File: config.mk
export PLATFORM = ihp-sg13g2
export DESIGN_NAME = memory_stage
export DESIGN_NICKNAME = d
export VERILOG_FILES = /design/src/rtl/memory_stage.sv
export SDC_FILE = /design/constraint.sdc
export NUM_CORES = 1
export LEC_CHECK = 0
export ABC_AREA = 1
export BUFFER_PORTS_ARGS = -buffer_cell sg13g2_buf_2
export CORE_ASPECT_RATIO = 0.7
export CORE_UTILIZATION = 40
export CTS_BUF_LIST = sg13g2_buf_16
export CTS_CLUSTER_DIAMETER = 80
export DETAILED_ROUTE_END_ITERATION = 7
export PLACE_DENSITY = 0.65
export SLEW_MARGIN = 5
export SYNTH_ARGS = -nofsm -noshare
export SYNTH_HDL_FRONTEND = slang
export SYNTH_SLANG_ARGS = --single-unit
File: constraint.sdc
create_clock -name clk_i -period 1.36 [get_ports clk_i]
set_clock_uncertainty 0.2 [all_clocks]
set_input_delay 0.136 -clock clk_i [delete_from_list [all_inputs] [get_ports clk_i]]
set_output_delay 0.136 -clock clk_i [all_outputs]
set_load 0.005 [all_outputs]
File: src/rtl/memory_stage.sv
`default_nettype none
// ============================================================================
//  Module   : memory_stage
//  Purpose  : Pipeline MEM stage. Accepts one payload from execute, performs
//             byte-lane-steered loads/stores over a req/gnt/rvalid port and
//             presents a registered, handshaked result to writeback.
//  Revision : 1.0  initial release
// ============================================================================
`ifndef CONTROL_BIT
`define CONTROL_BIT 8
`endif

module memory_stage #(
    parameter int          CONTROL_W = `CONTROL_BIT,
    parameter logic [31:0] NOP_INSTR = 32'h0000_0013
) (
    input  logic                 clk_i,
    input  logic                 rst_i,
    input  logic                 exe_valid_i,
    input  logic [31:0]          exe_instr_i,
    input  logic [CONTROL_W-1:0] exe_control_i,
    input  logic [31:0]          exe_aluResult_i,
    input  logic [31:0]          exe_data_i,
    input  logic [4:0]           exe_rd_addr_i,
    input  logic [31:0]          exe_pcplus_i,
    output logic                 exe_ready_o,
    output logic                 dmem_req_o,
    output logic                 dmem_we_o,
    output logic [31:0]          dmem_addr_o,
    output logic [3:0]           dmem_be_o,
    output logic [31:0]          dmem_wdata_o,
    input  logic                 dmem_gnt_i,
    input  logic                 dmem_rvalid_i,
    input  logic [31:0]          dmem_rdata_i,
    output logic                 wb_valid_o,
    output logic [31:0]          wb_instr_o,
    output logic [CONTROL_W-1:0] wb_control_o,
    output logic [31:0]          wb_result_o,
    output logic [4:0]           wb_rd_addr_o,
    output logic [31:0]          wb_pcplus_o,
    output logic                 wb_misalign_o,
    input  logic                 wb_ready_i
);

    typedef enum logic [1:0] {IDLE = 2'd0, REQ = 2'd1, WAIT = 2'd2} state_t;

    localparam logic [6:0] OP_LOAD  = 7'b0000011;
    localparam logic [6:0] OP_STORE = 7'b0100011;

    // funct3[1:0] encodes access size: 00 byte, 01 half, 10 word
    function automatic logic [3:0] lanes(input logic [1:0] size, input logic [1:0] off);
        case (size)
            2'b00:   lanes = 4'b0001 << off;
            2'b01:   lanes = 4'b0011 << off;
            default: lanes = 4'b1111;
        endcase
    endfunction

    state_t                 state_q, state_d;
    logic [31:0]            acc_instr_q, acc_instr_d;
    logic [CONTROL_W-1:0]   acc_control_q, acc_control_d;
    logic [31:0]            acc_addr_q, acc_addr_d;
    logic [31:0]            acc_data_q, acc_data_d;
    logic [4:0]             acc_rd_q, acc_rd_d;
    logic [31:0]            acc_pcplus_q, acc_pcplus_d;
    logic                   wb_valid_q, wb_valid_d;
    logic [31:0]            wb_instr_q, wb_instr_d;
    logic [CONTROL_W-1:0]   wb_control_q, wb_control_d;
    logic [31:0]            wb_result_q, wb_result_d;
    logic [4:0]             wb_rd_q, wb_rd_d;
    logic [31:0]            wb_pcplus_q, wb_pcplus_d;
    logic                   wb_misalign_q, wb_misalign_d;

    // Incoming payload decode
    logic [2:0] in_f3;
    logic [1:0] in_off;
    logic       in_is_load, in_is_store, in_is_mem, in_legal, in_mis, in_access_ok, xfer;
    // Latched access decode
    logic [2:0] acc_f3;
    logic [1:0] acc_off;
    logic       acc_store;
    logic [7:0] ld_byte;
    logic [15:0] ld_half;
    logic [31:0] ld_data;

    assign in_f3        = exe_instr_i[14:12];
    assign in_off       = exe_aluResult_i[1:0];
    assign in_is_load   = (exe_instr_i[6:0] == OP_LOAD);
    assign in_is_store  = (exe_instr_i[6:0] == OP_STORE);
    assign in_is_mem    = in_is_load || in_is_store;
    assign in_legal     = in_is_load  ? (in_f3 != 3'b011 && in_f3 != 3'b110 && in_f3 != 3'b111)
                        : in_is_store ? (in_f3[2] == 1'b0 && in_f3[1:0] != 2'b11)
                        : 1'b0;
    assign in_mis       = (in_f3[1:0] == 2'b01) ? in_off[0]
                        : (in_f3[1:0] == 2'b10) ? (in_off != 2'b00)
                        : 1'b0;
    assign in_access_ok = in_legal && !in_mis;

    assign exe_ready_o  = (state_q == IDLE) && (!wb_valid_q || wb_ready_i);
    assign xfer         = exe_valid_i && exe_ready_o;

    assign acc_f3    = acc_instr_q[14:12];
    assign acc_off   = acc_addr_q[1:0];
    assign acc_store = (acc_instr_q[6:0] == OP_STORE);

    // Memory port is only driven while a request is outstanding
    assign dmem_req_o   = (state_q == REQ);
    assign dmem_we_o    = dmem_req_o && acc_store;
    assign dmem_addr_o  = dmem_req_o ? {acc_addr_q[31:2], 2'b00} : 32'd0;
    assign dmem_be_o    = dmem_req_o ? lanes(acc_f3[1:0], acc_off) : 4'd0;
    assign dmem_wdata_o = !dmem_we_o              ? 32'd0
                        : (acc_f3[1:0] == 2'b00)  ? {4{acc_data_q[7:0]}}
                        : (acc_f3[1:0] == 2'b01)  ? {2{acc_data_q[15:0]}}
                        : acc_data_q;

    // Load data extraction; halfword accesses are aligned so off[1] picks the half
    assign ld_byte = dmem_rdata_i[{acc_off, 3'b000} +: 8];
    assign ld_half = dmem_rdata_i[{acc_off[1], 4'b0000} +: 16];
    always_comb begin
        case (acc_f3)
            3'b000:  ld_data = {{24{ld_byte[7]}}, ld_byte};
            3'b001:  ld_data = {{16{ld_half[15]}}, ld_half};
            3'b100:  ld_data = {24'd0, ld_byte};
            3'b101:  ld_data = {16'd0, ld_half};
            default: ld_data = dmem_rdata_i;
        endcase
    end

    // Next-state logic for the FSM, access latch and writeback register
    always_comb begin
        state_d       = state_q;
        acc_instr_d   = acc_instr_q;
        acc_control_d = acc_control_q;
        acc_addr_d    = acc_addr_q;
        acc_data_d    = acc_data_q;
        acc_rd_d      = acc_rd_q;
        acc_pcplus_d  = acc_pcplus_q;
        wb_valid_d    = wb_valid_q && !wb_ready_i;
        wb_instr_d    = wb_instr_q;
        wb_control_d  = wb_control_q;
        wb_result_d   = wb_result_q;
        wb_rd_d       = wb_rd_q;
        wb_pcplus_d   = wb_pcplus_q;
        wb_misalign_d = wb_misalign_q;
        case (state_q)
            IDLE: begin
                if (xfer && in_access_ok) begin
                    state_d       = REQ;
                    acc_instr_d   = exe_instr_i;
                    acc_control_d = exe_control_i;
                    acc_addr_d    = exe_aluResult_i;
                    acc_data_d    = exe_data_i;
                    acc_rd_d      = exe_rd_addr_i;
                    acc_pcplus_d  = exe_pcplus_i;
                end else if (xfer) begin
                    wb_valid_d    = 1'b1;
                    wb_instr_d    = exe_instr_i;
                    wb_control_d  = exe_control_i;
                    wb_result_d   = exe_aluResult_i;
                    wb_rd_d       = exe_rd_addr_i;
                    wb_pcplus_d   = exe_pcplus_i;
                    wb_misalign_d = in_is_mem;
                end
            end
            REQ: begin
                if (dmem_gnt_i) begin
                    state_d = acc_store ? IDLE : WAIT;
                    if (acc_store) begin
                        wb_valid_d    = 1'b1;
                        wb_instr_d    = acc_instr_q;
                        wb_control_d  = acc_control_q;
                        wb_result_d   = acc_addr_q;
                        wb_rd_d       = acc_rd_q;
                        wb_pcplus_d   = acc_pcplus_q;
                        wb_misalign_d = 1'b0;
                    end
                end
            end
            WAIT: begin
                if (dmem_rvalid_i) begin
                    state_d       = IDLE;
                    wb_valid_d    = 1'b1;
                    wb_instr_d    = acc_instr_q;
                    wb_control_d  = acc_control_q;
                    wb_result_d   = ld_data;
                    wb_rd_d       = acc_rd_q;
                    wb_pcplus_d   = acc_pcplus_q;
                    wb_misalign_d = 1'b0;
                end
            end
            default: state_d = IDLE;
        endcase
    end

    // State and data registers with synchronous reset
    always_ff @(posedge clk_i) begin
        if (rst_i) begin
            state_q       <= IDLE;
            acc_instr_q   <= 32'd0;
            acc_control_q <= '0;
            acc_addr_q    <= 32'd0;
            acc_data_q    <= 32'd0;
            acc_rd_q      <= 5'd0;
            acc_pcplus_q  <= 32'd0;
            wb_valid_q    <= 1'b0;
            wb_instr_q    <= NOP_INSTR;
            wb_control_q  <= '0;
            wb_result_q   <= 32'd0;
            wb_rd_q       <= 5'd0;
            wb_pcplus_q   <= 32'd0;
            wb_misalign_q <= 1'b0;
        end else begin
            state_q       <= state_d;
            acc_instr_q   <= acc_instr_d;
            acc_control_q <= acc_control_d;
            acc_addr_q    <= acc_addr_d;
            acc_data_q    <= acc_data_d;
            acc_rd_q      <= acc_rd_d;
            acc_pcplus_q  <= acc_pcplus_d;
            wb_valid_q    <= wb_valid_d;
            wb_instr_q    <= wb_instr_d;
            wb_control_q  <= wb_control_d;
            wb_result_q   <= wb_result_d;
            wb_rd_q       <= wb_rd_d;
            wb_pcplus_q   <= wb_pcplus_d;
            wb_misalign_q <= wb_misalign_d;
        end
    end

    assign wb_valid_o    = wb_valid_q;
    assign wb_instr_o    = wb_instr_q;
    assign wb_control_o  = wb_control_q;
    assign wb_result_o   = wb_result_q;
    assign wb_rd_addr_o  = wb_rd_q;
    assign wb_pcplus_o   = wb_pcplus_q;
    assign wb_misalign_o = wb_misalign_q;

endmodule

`default_nettype wire

==> results of run 1 <==
-- path summary, 6_finish.rpt --
check	from	end	slack (ns)	cells past startpoint
setup / recovery	state_q[0]$_SDFFE_PP0P_	wb_pcplus_o[29]$_SDFFE_PP0P_	-0.24	14
hold / removal	dmem_rdata_i[31]	wb_result_o[31]$_SDFFE_PP0P_	0.04	5
setup reg to reg	state_q[0]$_SDFFE_PP0P_	wb_pcplus_o[29]$_SDFFE_PP0P_	-0.24	14
hold reg to reg	acc_control_q[4]$_SDFFE_PP0P_	acc_control_q[4]$_SDFFE_PP0P_	0.09	2
-- flip-flops by register name, summed over array words and instances, names as in the netlist, 2 cells and up --
register,count
wb_instr_o,32
acc_control_q,8
wb_result_o,32
wb_pcplus_o,32
acc_instr_q,32
acc_pcplus_q,32
acc_data_q,32
acc_rd_q,5
wb_rd_addr_o,5
state_q,2
acc_addr_q,32
wb_control_o,8
-- power breakdown --
group / switching, mW / internal (mW)
Clock: 2.32 / 4.39
Combinational: 0.928 / 1.20
Sequential: 0.0974 / 10.4
-- layout by cell type (no fill, tap or decap) --
cell type,netlist,final
nor2_2,4,146
dfrbpq_2,0,3
nor2_1,276,134
a22oi_1,17,17
dlygate4sd3_1,0,155
inv_8,1,3
buf_4,7,21
inv_16,0,1
inv_1,181,172
tielo,1,2
nand2_1,135,113
buf_16,0,144
nand2_2,3,25
a21oi_2,0,47
inv_2,1,8
nand3_1,35,35
buf_1,89,164
a21oi_1,304,257
dfrbpq_1,254,251
o21ai_1,156,156
nor3_1,13,4
a221oi_1,1,1
nor3_2,75,84
tiehi,1,254
mux2_1,1,1
nor2b_2,50,65
buf_2,21,408
nor2b_1,27,12
a21o_1,1,1
and2_1,4,4
nand2b_1,37,37
buf_8,18,68
-- layer usage --
metal	GRT usage, %	up-vias	routed length (µm)
Metal1	-	7663	-
Metal2	27.2	6806	39500
Metal3	18.1	408	32300
Metal4	0.256	0	2440
Metal5	0	-	0
-- layout make-up --
class	instances	area (µm²)	area share, %
repair buffers	919	14000	32.9
multi-input cells	1139	11300	26.6
clock inverters	1	7.26	0.0170
clock buffers	41	1860	4.37
flip-flops and latches	254	12400	29.2
inverters	183	1080	2.53
tie cells	256	1860	4.36
-- cell families (layout without fill, tap and decap cells) --
group                  after synthesis  in the layout
DFF                                254            254
AOI/OAI and AO/OA                  479            479
other                                2            256
and+or+nand+nor                    659            659
buffers and inverters              318           1144
muxes                                1              1
-- tightest hold or removal path: stages --
cell and delay (ns):
buf_2 0.07, nand2_1 0.04, a21oi_1 0.09, nor2_1 0.08, nor2_1 0.05
-- timing repair --
action,in CTS,in global routing
pin swaps,106,106
setup endpoints to repair,318,321
hold endpoints to repair,231,0
setup buffers,63,49
hold buffers,155,0
gates resized for setup,405,226
==> summary.txt, run 1 <==
Run status
  • Outcome: finished, violations left
  • Failing checks: setup timing

Yosys
  • Synth Area per Inst: roughly 15 µm²
  • #FFs+latches synth: about 250
  • Synth Instances: 1713
  • Synth top area cells: dfrbpq_1 49%, a21oi_1 11%, nor2_1 7.9%, o21ai_1 5.6%, nor3_2 4.9%
  • Compound-Gate Fraction of Synth Area: 17.4%
  • Synth area leader: dfrbpq_1
  • Xor and xnor area share after synthesis: 0%
  • Simple-Gate Fraction of Synth Area: approximately a quarter
  • Synth Warn #: 1
  • Register area share after synthesis: 49.4%
  • Share of the synthesized area in the top cell type: 49.4%
  • Mux cell area share after synthesis: less than 1%
  • Top FF cell, synth: dfrbpq_1
  • Largest family of logic cells by synthesized area: simple AND/OR/NAND/NOR gates
  • Commonest cells in the netlist: 304 x a21oi_1, 276 x nor2_1, 254 x dfrbpq_1
  • Synth unique cells: 27
  • Post-Syn Area: about 25000 µm²
  • Most common cell in the netlist: a21oi_1

STA
  • Setup slack after layout: -0.244 ns
  • Max-slew violation count: 0
  • Crit share post-route: 118%
  • Fin. Hold Viols: 0
  • Crit path time final: ~1.6 ns
  • Unrepaired setup endpoints after global routing: true
  • Final setup TNS: -44.48 ns
  • Pins over their fanout limit: 0
  • WHS: 0.0381 ns
  • Setup-failing EPs final: 314
  • Relative slew margins: 88.8%
  • Actual slew at the worst max-slew pin: 0.282 ns
  • Fmax: between 0.6 and 0.7 GHz

Die
  • Rows: 55
  • Core box area: around 62000 µm²
  • Die H: 245 µm
  • # IOs: 361
  • Tapcells: 0
  • Full die area: 82100 µm²
  • Initial Utilization: between 40 and 50%
  • Die X: 335 µm

Drt
  • DR iter-0 viols: 1016
  • Via density: 5.33
  • Vias post-DR: 14877
  • Post-route DRC: 0
  • Pre-antenna DRT Iters: 5
  • Final WL: 74300 µm
  • Detail Route Antenna Nets: 0
  • WL per Instance: 26.6 µm

Place
  • Port bufs: approximately 360
  • Cell Area, Placed: 32300 µm²
  • Gp weighted congestion: 0.565
  • Placed insts: 2513
  • Dpl hpwl: about 54000 µm
  • Pre-CTS setup slack: -0.202 ns

CTS
  • TritonCTS clock tree: built
  • TritonCTS Buffers: 41
  • Reg clk slew, reported paths: 0.02 ns
  • Clock sink total: about 250
  • Root Driver: buf_16
  • Clock Path Buffers: 3
  • Clock latency on the worst-skew pair: 0.26 ns
  • H-Tree Level Count: 3

Finish
  • Final Util: between 60% and 70%
  • Non-Filler Instances: 2793
  • Layout cell share with drive strength beyond 1: 36.6%
  • Antenna Cells: 0
  • Fillers: 2804
  • Area delta synth->final: 69.0%
  • Nets: 2973
  • Design Area, Final: approximately 43000 µm²

GRT
  • Vias in the first global route: 15075
  • Initial antenna violation count: 0
  • First-pass GRT wire length: 109000 µm
  • Congestion Overflow GR: 0
  • Total track usage: 11.2%
  • Largest net degree at the start of global routing: 9

Worst setup path
  • Biggest cell delay along the critical path: 0.22 ns
  • Crit. End Element: flop
  • Delay-heaviest family, CP: simple AND/OR/NAND/NOR gates
  • Worst Path Arrival: 1.54 ns
  • Crit path kind: flop to flop
  • CP cell instances: buf_8, inv_8, nor2_2, nor2_2, nand2_2, nand2_2, nor2_2, nand2_2, buf_8, buf_16, buf_16, buf_16, nor2b_2, nor3_2
  • CP max stage cell: dfrbpq_2
  • Startpoint types: flop
  • Critical Path RT: ~1.3 ns
  • Top fanout value on the critical path: 8
  • Bufs and invs on worst path: 6

Job
  • Max-cap viol count: 0

Power and ir drop
  • Leak: 1670 nW
  • Power per cell area: 454 nW/µm²
  • Max IR drop VDD: 8630 µV
  • Final Power: 19.4 mW

Hold path
  • Hold Crit Class: primary input to flop
No activity file was read; power rests on OpenSTA's default activity.
==> run 2, diff against run 1 <==
--- a/config.mk
+++ b/config.mk
@@ -6,6 +6,7 @@
 export NUM_CORES = 1
 export LEC_CHECK = 0
 export ABC_AREA = 1
+export ABC_CLOCK_PERIOD_IN_PS = 1360
 export BUFFER_PORTS_ARGS = -buffer_cell sg13g2_buf_2
 export CORE_ASPECT_RATIO = 0.7
 export CORE_UTILIZATION = 40
@@ -13,6 +14,7 @@
 export CTS_CLUSTER_DIAMETER = 80
 export DETAILED_ROUTE_END_ITERATION = 7
 export PLACE_DENSITY = 0.65
+export REMOVE_ABC_BUFFERS = 1
 export SLEW_MARGIN = 5
 export SYNTH_ARGS = -nofsm -noshare
 export SYNTH_HDL_FRONTEND = slang
==> run 2 against run 1 <==
Against the previous run: the flow still finishes with violations (setup timing); flip-flop and latch count did not move; hold slack gained 0.0057 ns; routed wire length down 2.3%; cell count is 1.5% higher; setup slack improved by 0.018 ns; utilization up 0.52 points.
==> summary.txt, run 2 (synthesis results as in run 1) <==
Run status
  • Outcome: finished, violations left
  • Failing checks: setup timing

Die
  • Initial Utilization: 40.5% (unchanged)
  • Die H: 245 µm (unchanged)
  • Core box area: 62300 µm² (unchanged)
  • Rows: 55 (unchanged)
  • Tapcells: 0 (unchanged)
  • Die X: 335 µm (unchanged)
  • Full die area: 82100 µm² (unchanged)
  • # IOs: 361 (unchanged)

STA
  • Crit path time final: 1.59 ns (-0.0185 ns)
  • Max-slew violation count: 0 (unchanged)
  • Relative slew margins: 90.2% (+1.4 points)
  • Setup slack after layout: -0.226 ns (+0.0185 ns)
  • Setup-failing EPs final: 322 (+2.5%)
  • Fmax: 0.631 GHz (+1.2%)
  • Unrepaired setup endpoints after global routing: true
  • Fin. Hold Viols: 0 (unchanged)
  • Actual slew at the worst max-slew pin: 0.246 ns (-0.0363 ns)
  • Pins over their fanout limit: 0 (unchanged)
  • Final setup TNS: -50.78 ns (-6.30 ns)
  • Crit share post-route: 117% (-1.4 points)

Power and ir drop
  • Clock share of power: 38.3% (+3.6 points)
  • Comb pwr share: 10.3% (-0.7 points)
  • Power per cell area: 477 nW/µm² (+5.0%)
  • Total internal power: 17.0 mW (+6.0%)
  • Leak: 1650 nW (-0.94%)
  • Switch share: 17.2% (-0.12 points)
  • NetSw: 3.51 mW (+5.1%)
  • Sequential power share: 51.4% (-2.9 points)
  • Max IR drop VDD: 21600 µV (+150%)

CTS
  • Clock latency on the worst-skew pair: 0.27 ns (about the same)
  • TritonCTS Buffers: 42 (+2.4%)
  • TritonCTS clock tree: built
  • Clock Path Buffers: 3 (unchanged)
  • Root Driver: buf_16
  • H-Tree Level Count: 3 (unchanged)
  • Clock sink total: 254 (unchanged)
  • Reg clk slew, reported paths: 0.03 ns (about the same)

Drt
  • Final WL: 72500 µm (-2.3%)
  • WL per Instance: 25.6 µm (-3.8%)
  • Via density: 5.24 (-1.7%)
  • Detail Route Antenna Nets: 0 (unchanged)
  • DR iter-0 viols: 985 (-3.1%)
  • Post-route DRC: 0 (unchanged)
  • Vias post-DR: 14853 (-0.16%)
  • Pre-antenna DRT Iters: 5 (unchanged)

Worst setup path
  • Startpoint types: flop
  • Crit path kind: flop to flop
  • Biggest cell delay along the critical path: 0.21 ns (about the same)
  • Worst Path Arrival: 1.53 ns (about the same)
  • Critical Path RT: 1.30 ns (about the same)
  • Crit. End Element: flop
  • R2R setup slack: -0.23 ns (+0.02 ns)
  • CP dominant cell by count: nand2_2
  • CP max stage cell: dfrbpq_2
  • Top fanout value on the critical path: 8 (unchanged)
  • CP cell instances: nor2_2, nand3_1, buf_2, nand2_2, nand2_2, nor2_2, nand2_2, buf_2, buf_16, buf_8, nand2b_1, nand2_1, nor2_1

GRT
  • First-pass GRT wire length: 107000 µm (-1.5%)
  • Initial antenna violation count: 0 (unchanged)
  • Congestion Overflow GR: 0 (unchanged)
  • Largest net degree at the start of global routing: 9 (unchanged)
  • Total track usage: 11.0% (-0.26 points)
  • Vias in the first global route: 15150 (+0.50%)

Finish
  • Layout cell share with drive strength beyond 1: 34.8% (-1.9 points)
  • Commonest non-fill, non-tap cell in the layout: buf_2
  • Non-Filler Instances: 2836 (+1.5%)
  • Commonest non-fill, non-tap cells in the layout: 403 x buf_2, 276 x a21oi_1, 254 x tiehi
  • Antenna Cells: 0 (unchanged)
  • Final Util: 68.9% (+0.52 points)
  • Nets: 3007 (+1.1%)
  • Area delta synth->final: 70.3%

Place
  • Gp weighted congestion: 0.552 (-2.3%)
  • Dpl hpwl: 53700 µm (-1.1%)
  • Port bufs: 358 (unchanged)
  • Placed insts: 2552 (+1.6%)

Hold path
  • Hold Crit Class: primary input to flop

Job
  • Max-cap viol count: 0 (unchanged)
[run 2: cell types whose count changed in the layout (fill, tap and decap cells not counted), moves of 4 or more]
cell and change:
a21oi_1 +19, a21oi_2 -19, buf_1 +41, buf_2 -5, buf_4 -7, buf_8 +7, nor2_1 +15, nor2_2 -15
nor3_1 +4, nor3_2 -4
[run 2: worst max-delay path: cells and delay by family, from the launching register on]
family / cells / cell delay, ns
DFF: 1 / 0.21
buffers and inverters: 4 / 0.40
and+or+nand+nor: 9 / 0.65
[run 2: repair_timing]
| action | CTS | global route |
|---|---|---|
| setup buffers | 36 | 49 |
| hold endpoints to repair | 233 | 0 |
| resized for setup | 272 | 257 |
| hold buffers | 158 | 0 |
| setup endpoints to repair | 320 | 323 |
| pin swaps | 45 | 72 |
[run 2: final cells by class]
type | count | area, µm²
inverters | 183 | 1080
clock inverters | 2 | 16.3
clock buffers | 50 | 2270
flip-flops and latches | 254 | 12500
multi-input cells | 1139 | 11200
repair buffers | 952 | 14100
fillers | 2803 | 19300
tie cells | 256 | 1860
[run 2: worst paths after layout]
path	from	end	depth (start not counted)
worst min register to register	acc_control_q[4]$_SDFFE_PP0P_	acc_control_q[4]$_SDFFE_PP0P_	2
worst max register to register	state_q[0]$_SDFFE_PP0P_	wb_result_o[26]$_SDFFE_PP0P_	13
worst max-delay path	state_q[0]$_SDFFE_PP0P_	wb_result_o[26]$_SDFFE_PP0P_	13
worst min-delay path	exe_instr_i[1]	wb_instr_o[1]$_SDFFE_PP1P_	6
[run 2: layer usage]
metal	GRT usage, %	routed length [µm]
Metal4	0.215	2550
Metal3	17.1	30400
Metal2	27.5	39500
Metal5	0	0
[run 2: metrics by stage]
step	hold WS, ns	cell area [µm²]	total power, mW	worst slack, ns
floorplan	-0.0113	25700	11.3	-4.57
global placement	0.0777	32900	12.0	-0.238
detailed placement	0.0813	32900	12.1	-0.308
CTS	0.0149	40400	20.4	-0.243
global route	0.0481	42900	21.0	-0.350
finish	0.0439	42900	20.5	-0.226
[run 2: power groups by stage]
stage          sequential, mW  clock [mW]  combinational [mW]
2_1_floorplan            10.6           0               0.731
3_3_place_gp             10.6           0                1.46
3_5_place_dp             10.6           0                1.48
4_1_cts                  10.5        7.91                1.96
5_1_grt                  10.5        8.21                2.29
6_report                 10.5        7.85                2.11
